==> src/rtl/branch_resolve_unit_pkg.sv <==
// rtl/branch_resolve_unit_pkg.sv - shared branch encodings, compare flags and decode helpers
package branch_resolve_unit_pkg;

  localparam int DEFAULT_REG_WIDTH = 32;

  // RV32I conditional-branch funct3 encodings
  localparam logic [2:0] BR_EQ  = 3'b000;
  localparam logic [2:0] BR_NE  = 3'b001;
  localparam logic [2:0] BR_LT  = 3'b100;
  localparam logic [2:0] BR_GE  = 3'b101;
  localparam logic [2:0] BR_LTU = 3'b110;
  localparam logic [2:0] BR_GEU = 3'b111;

  // Fall-through distance for a 32-bit instruction
  localparam int unsigned PC_INC = 4;

  // Operand comparison results captured in stage 1
  typedef struct packed {
    logic eq;
    logic lts;
    logic ltu;
  } cmp_flags_t;

  // Direction from the registered flags; reserved encodings resolve not-taken
  function automatic logic resolve_taken(input logic [2:0] funct3, input cmp_flags_t flags);
    logic taken;
    taken = 1'b0;
    case (funct3)
      BR_EQ:   taken = flags.eq;
      BR_NE:   taken = !flags.eq;
      BR_LT:   taken = flags.lts;
      BR_GE:   taken = !flags.lts;
      BR_LTU:  taken = flags.ltu;
      BR_GEU:  taken = !flags.ltu;
      default: taken = 1'b0;
    endcase
    return taken;
  endfunction

  // Only 010 and 011 fall outside the six branch encodings
  function automatic logic is_illegal_funct3(input logic [2:0] funct3);
    return !(funct3 inside {BR_EQ, BR_NE, BR_LT, BR_GE, BR_LTU, BR_GEU});
  endfunction

endpackage

==> src/rtl/branch_resolve_unit_pipe_stage_reg.sv <==
// rtl/branch_resolve_unit_pipe_stage_reg.sv - one valid/ready register slice with flush
module pipe_stage_reg #(
  parameter int WIDTH = 8
) (
  input  logic             clk,
  input  logic             rst,
  input  logic             kill,
  input  logic             in_valid,
  output logic             in_ready,
  input  logic [WIDTH-1:0] in_data,
  output logic             out_valid,
  input  logic             out_ready,
  output logic [WIDTH-1:0] out_data
);

  logic             valid_q, valid_d;
  logic [WIDTH-1:0] data_q, data_d;

  // Slot is free when empty or when its content leaves this cycle; kill empties it
  always_comb begin
    in_ready = !valid_q || out_ready;
    valid_d  = valid_q;
    data_d   = data_q;
    if (in_ready) begin
      valid_d = in_valid;
      if (in_valid) begin
        data_d = in_data;
      end
    end
    if (kill) begin
      valid_d = 1'b0;
    end
  end

  // Slice state; data is held while the consumer stalls
  always_ff @(posedge clk or posedge rst) begin
    if (rst) begin
      valid_q <= 1'b0;
      data_q  <= '0;
    end else begin
      valid_q <= valid_d;
      data_q  <= data_d;
    end
  end

  assign out_valid = valid_q;
  assign out_data  = data_q;

endmodule

==> src/rtl/branch_resolve_unit.sv <==
// rtl/branch_resolve_unit.sv - pipelined branch compare, target, redirect and mispredict stats
module branch_resolve_unit
  import branch_resolve_unit_pkg::*;
#(
  parameter int REG_WIDTH = DEFAULT_REG_WIDTH,
  parameter int PC_WIDTH  = 32,
  parameter int LATENCY   = 2,
  parameter int CNT_WIDTH = 16
) (
  input  logic                 clk,
  input  logic                 rst,
  input  logic                 kill,
  input  logic                 in_valid,
  output logic                 in_ready,
  input  logic [2:0]           funct3,
  input  logic [REG_WIDTH-1:0] data_rs1,
  input  logic [REG_WIDTH-1:0] data_rs2,
  input  logic [PC_WIDTH-1:0]  pc,
  input  logic [PC_WIDTH-1:0]  imm,
  input  logic                 pred_taken,
  output logic                 out_valid,
  input  logic                 out_ready,
  output logic                 br_taken,
  output logic [PC_WIDTH-1:0]  br_target,
  output logic [PC_WIDTH-1:0]  redirect_pc,
  output logic                 mispredict,
  output logic                 illegal,
  output logic [CNT_WIDTH-1:0] cnt_branches,
  output logic [CNT_WIDTH-1:0] cnt_mispredicts
);

  localparam int S1_W  = 3 + 3 + 1 + 2 * PC_WIDTH;
  localparam int RES_W = 3 + 2 * PC_WIDTH;

  cmp_flags_t          in_flags;
  cmp_flags_t          s1_flags;
  logic [2:0]          s1_funct3;
  logic                s1_pred;
  logic [PC_WIDTH-1:0] s1_target;
  logic [PC_WIDTH-1:0] s1_pc4;
  logic                s1_valid;
  logic                s1_ready;
  logic                s1_in_ready;
  logic [S1_W-1:0]     s1_in_data;
  logic [S1_W-1:0]     s1_out_data;

  logic                res_taken;
  logic                res_mispredict;
  logic                res_illegal;
  logic [PC_WIDTH-1:0] res_redirect;
  logic [RES_W-1:0]    res_in_data;
  logic [RES_W-1:0]    res_out_data;

  logic                 retire;
  logic [CNT_WIDTH-1:0] cnt_branches_q, cnt_branches_d;
  logic [CNT_WIDTH-1:0] cnt_mispredicts_q, cnt_mispredicts_d;

  // Stage-1 payload: compare flags and both candidate PCs; adds wrap modulo 2^PC_WIDTH
  always_comb begin
    in_flags.eq  = (data_rs1 == data_rs2);
    in_flags.lts = ($signed(data_rs1) < $signed(data_rs2));
    in_flags.ltu = (data_rs1 < data_rs2);
    s1_in_data   = {in_flags, funct3, pred_taken, pc + imm, pc + PC_WIDTH'(PC_INC)};
  end

  pipe_stage_reg #(
    .WIDTH (S1_W)
  ) u_stage1 (
    .clk       (clk),
    .rst       (rst),
    .kill      (kill),
    .in_valid  (in_valid),
    .in_ready  (s1_in_ready),
    .in_data   (s1_in_data),
    .out_valid (s1_valid),
    .out_ready (s1_ready),
    .out_data  (s1_out_data)
  );

  // A flush frees every slot, so offers during kill are taken and then dropped
  assign in_ready = s1_in_ready || kill;

  // Resolve direction and redirect from the registered stage-1 fields
  always_comb begin
    {s1_flags, s1_funct3, s1_pred, s1_target, s1_pc4} = s1_out_data;
    res_taken      = resolve_taken(s1_funct3, s1_flags);
    res_illegal    = is_illegal_funct3(s1_funct3);
    res_mispredict = res_taken ^ s1_pred;
    res_redirect   = res_taken ? s1_target : s1_pc4;
    res_in_data    = {res_taken, res_mispredict, res_illegal, s1_target, res_redirect};
  end

  generate
    if (LATENCY == 2) begin : g_lat2
      pipe_stage_reg #(
        .WIDTH (RES_W)
      ) u_stage2 (
        .clk       (clk),
        .rst       (rst),
        .kill      (kill),
        .in_valid  (s1_valid),
        .in_ready  (s1_ready),
        .in_data   (res_in_data),
        .out_valid (out_valid),
        .out_ready (out_ready),
        .out_data  (res_out_data)
      );
    end else if (LATENCY == 1) begin : g_lat1
      assign s1_ready     = out_ready;
      assign out_valid    = s1_valid;
      assign res_out_data = res_in_data;
    end else begin : g_lat_bad
      $error("branch_resolve_unit: LATENCY must be 1 or 2");
    end
  endgenerate

  // Present the final result fields
  always_comb begin
    {br_taken, mispredict, illegal, br_target, redirect_pc} = res_out_data;
  end

  assign retire = out_valid && out_ready;

  // Saturating statistics; a retire coinciding with kill still counts
  always_comb begin
    cnt_branches_d    = cnt_branches_q;
    cnt_mispredicts_d = cnt_mispredicts_q;
    if (retire && (cnt_branches_q != '1)) begin
      cnt_branches_d = cnt_branches_q + 1'b1;
    end
    if (retire && mispredict && (cnt_mispredicts_q != '1)) begin
      cnt_mispredicts_d = cnt_mispredicts_q + 1'b1;
    end
  end

  // Counter registers
  always_ff @(posedge clk or posedge rst) begin
    if (rst) begin
      cnt_branches_q    <= '0;
      cnt_mispredicts_q <= '0;
    end else begin
      cnt_branches_q    <= cnt_branches_d;
      cnt_mispredicts_q <= cnt_mispredicts_d;
    end
  end

  assign cnt_branches    = cnt_branches_q;
  assign cnt_mispredicts = cnt_mispredicts_q;

endmodule

==> config.mk <==
export PLATFORM = asap7
export DESIGN_NAME = branch_resolve_unit
export DESIGN_NICKNAME = d
export VERILOG_FILES = /design/src/rtl/branch_resolve_unit_pkg.sv /design/src/rtl/branch_resolve_unit_pipe_stage_reg.sv /design/src/rtl/branch_resolve_unit.sv
export SDC_FILE = /design/constraint.sdc
export NUM_CORES = 1
export LEC_CHECK = 0
export BUFFER_PORTS_ARGS = -buffer_cell BUFx2_ASAP7_75t_R
export CAP_MARGIN = 20
export CORE_MARGIN = 2
export CORE_UTILIZATION = 40
export CORNER = TC
export CTS_CLUSTER_SIZE = 14
export DETAILED_ROUTE_END_ITERATION = 8
export PLACE_DENSITY_LB_ADDON = 0.3
export REMOVE_ABC_BUFFERS = 1
export SLEW_MARGIN = 20
export SYNTH_ARGS = -nofsm -noshare
export SYNTH_HDL_FRONTEND = slang
export SYNTH_SLANG_ARGS = --single-unit
==> constraint.sdc <==
# times in ps, capacitances in fF
create_clock -name clk -period 640 [get_ports clk]
set_input_delay 128 -clock clk [delete_from_list [all_inputs] [get_ports clk]]
set_output_delay 128 -clock clk [all_outputs]
set_load 1 [all_outputs]
==> flow_metrics.py <==
metrics = {
    "critical_path": {
        "end_kind": "register",
        "startpoint_type": "input pin",
        "critPathArrivalTime_ps": 506,
        "crit_slowest_cell": "AND5x2",
        "worst-path-max-fanout": 10,
        "worstRegToRegCells": 9,
        "path_common_cell": "AND5x2",
        "worstSetupPathType": "in -> reg",
        "required_ps": 704,
        "cpPeakStageDelay_ps": 55,
        "path_cells": "BUFx2, AND5x2, AND5x2, AND5x2, AND2x4, AND3x4, AND3x4, AND4x2, XOR2x1, OA21x2",
        "reg2reg_slack_ps": 215,
    },
    "final_layout": {
        "fin_cells": 1765,
        "multi_input_area_um2": 89.8,
        "drive_above_1_share_pct": 44.3,
        "seqCellArea_um2": 65.2,
        "postLayoutCoreUtil_pct": 48.3,
        "fillCellCount": 2178,
        "n_antenna_cell": 0,
        "layout-area-overhead-vs-synth_pct": 19.4,
        "fin_nets": 1740,
    },
    "floorplan": {
        "fp.dieW_um": 24.4,
        "rows": 75,
        "initial_utilization_pct": 40.5,
        "fp.dieArea_um2": 596,
        "die_h_um": 24.4,
        "io_pins": 238,
        "fp.coreArea_um2": 412,
    },
    "yosys": {
        "synth_most_common_cell": "INVx1",
        "netlist_area_um2": 167,
        "ys_types": 41,
        "yosysTopAreaCellShare_pct": 39.1,
        "ys_top_cells_by_area": "DFFASRHQNx1 39%, OA21x2 6.7%, XOR2x2 6.5%",
        "seq_area_frac_synth_pct": 39.1,
        "synthArstFlopShare_pct": 100,
        "synth_area_leader_cell": "DFFASRHQNx1",
        "postSynthRegisterBits": 172,
        "syn_inst": 1215,
        "synth_top_cells_by_count": "186 x INVx1, 172 x DFFASRHQNx1, 110 x NAND2x1",
        "synth-warning-count": 1,
        "synth.avg_cell_area_um2": 0.137,
        "ys.flop_type": "DFFASRHQNx1",
    },
    "min_path": {
        "holdPathStages": 2,
        "hold_class": "in -> reg",
    },
    "pwr": {
        "comb_power_share_pct": 34.7,
        "power_density_nw_per_um2": 5070,
        "peakVddDrop_mv": 1.87,
        "p_sw_share_pct": 33.7,
        "clkPwrFrac_pct": 26.6,
        "p_int_mw": 0.670,
        "p_switching_mw": 0.340,
        "report.power.total_mw": 1.01,
        "p_leak_nw": 140,
        "seqPwrFrac_pct": 38.7,
    },
    "sta": {
        "finalHoldViolCount": 0,
        "fmax_mhz": 2260,
        "period_minus_slack_ps": 442,
        "tightest_slew_ps": 232,
        "setup_tns_ps": 0,
        "skew_ps": 6.62,
        "setup_viol": 0,
        "fin_crit_sh_pct": 69.1,
        "rsz0062_at_grt": "no",
        "fin_ws_ps": 198,
        "slew_headroom_pct": 27.6,
        "maxSlewViolCount": 0,
    },
    "drt": {
        "m3_length_um": 1670,
        "dr.pass1.iters": 4,
        "wl_m2_um": 1490,
        "routed_via_density": 6.79,
        "drt_iter0_markers": 250,
        "wl_per_cell_um": 2.21,
        "detail_route.wirelength_um": 3910,
        "drc": 0,
        "vias": 12000,
        "final_antenna_net_count": 0,
        "wl_m4_um": 463,
    },
    "placement": {
        "io_buffers": 237,
        "placedCellCount": 1733,
        "hpwl_um": 3040,
        "gp_congestion": 0.569,
        "pre_cts_ws_ps": 114,
    },
    "clock_tree": {
        "cts_tree": "done",
        "cts_root_buf": "BUFx4",
        "cts-buffers-inserted": 17,
        "clkSlewWorstSetupHoldPaths_ps": 19,
        "cts_hold_buf": 0,
        "cts_max_path_buffers": 2,
        "htreeDepth": 4,
        "cts_setup_buffers": 0,
        "clk_latency_ps": 91,
        "cts_resized": 0,
        "cts_sinks": 172,
    },
    "grt": {
        "grt_pass1_wl_um": 5950,
        "grt.overflow.total": 0,
        "grt_usage_pct": 7.84,
        "grt_max_degree": 98,
        "grt_pass1_vias": 11000,
    },
    "status": {
        "status": "completed",
    },
    "run": {
        "maxCapViolCount": 0,
    },
}
==> stage by stage <==
step	hold slack (ps)	cell area [um2]
final	49.5	199
after global routing	41.5	199
after CTS	44.7	199
after detailed placement	57.1	193
after global placement	56.8	193
after floorplan	54.0	171
==> layout make-up <==
| type | count | share of cell area (%) |
|---|---|---|
| tie cells | 172 | 3.78 |
| multi-input cells | 809 | 45.1 |
| clock inverters | 12 | 1.05 |
| inverters | 186 | 4.11 |
| well taps | 150 | 2.20 |
| clock buffers | 20 | 1.92 |
| repair buffers | 244 | 9.13 |
| flip-flops and latches | 172 | 32.7 |
==> placed cells by master (no fill, tap or decap), drive strengths merged, types with 2 or more instances in the layout <==
master / Yosys / routed
AO22: 4 / 4
CKINVDC: 0 / 4
OR3: 19 / 19
NOR2: 13 / 13
AO222: 2 / 2
NAND2: 110 / 110
AND3: 33 / 33
OA21: 109 / 109
AND2: 78 / 78
AOI21: 19 / 19
XOR2: 70 / 70
OR4: 6 / 6
TIEHI: 1 / 172
AO21: 109 / 109
INV: 186 / 194
AO31: 4 / 4
BUF: 47 / 264
AO221: 9 / 9
AND5: 5 / 5
OA211: 49 / 49
AO32: 2 / 2
MAJ: 48 / 48
DFFASRHQN: 172 / 172
OR2: 20 / 20
XNOR2: 52 / 52
AOI211: 4 / 4
AND4: 13 / 13
OR5: 3 / 3
AOI22: 3 / 3
OAI21: 20 / 20
==> power groups by stage <==
stage	logic, mW	clock network (mW)	registers (mW)
6_report	0.350	0.268	0.391
5_1_grt	0.372	0.282	0.395
4_1_cts	0.355	0.273	0.391
3_5_place_dp	0.353	0	0.398
3_3_place_gp	0.351	0	0.398
2_1_floorplan	0.253	0	0.395
==> cell families (layout without fill, tap and decap cells) <==
family          Yosys count  after routing  synth area share (%)
simple gates            300            300                  16.5
buf+inv                 233            462                  7.04
xor+xnor                122            122                  11.7
fa+ha+maj                49             49                  3.90
other cells               1            172                0.0262
flops                   172            172                  39.1
compound gates          338            338                  21.7
==> critical path, delay by kind of cell <==
kind	cells	cell delay, ps
and+or+nand+nor	7	297
buffers and inverters	1	30
xor gates and xnor gates	1	24
AOI/OAI and AO/OA	1	22
==> flip-flops by register name (all words and copies together) (netlist names) <==
name and cells:
u_stage1.out_data 71, g_lat2.u_stage2.out_data 67, cnt_branches 16, cnt_mispredicts 16, g_lat2.u_stage2.out_valid 1, u_stage1.out_valid 1
==> worst paths after layout <==
check | start | endpoint
max in group asynchronous | rst | g_lat2.u_stage2.out_data[60]
hold reg to reg | u_stage1.out_data[68] | u_stage1.out_data[68]
setup reg to reg | cnt_branches[3] | cnt_branches[14]
hold / removal | kill | u_stage1.out_valid
setup / recovery | pc[2] | u_stage1.out_data[30]
min in group asynchronous | rst | cnt_branches[4]
==> per-layer routing <==
layer	track usage, %	share of wire, %
M2	17.2	38
M3	14.1	43
M4	3.81	12
M5	3.87	7.3
M6	0	0
M7	0	0
No activity file was read; power rests on OpenSTA's default activity.
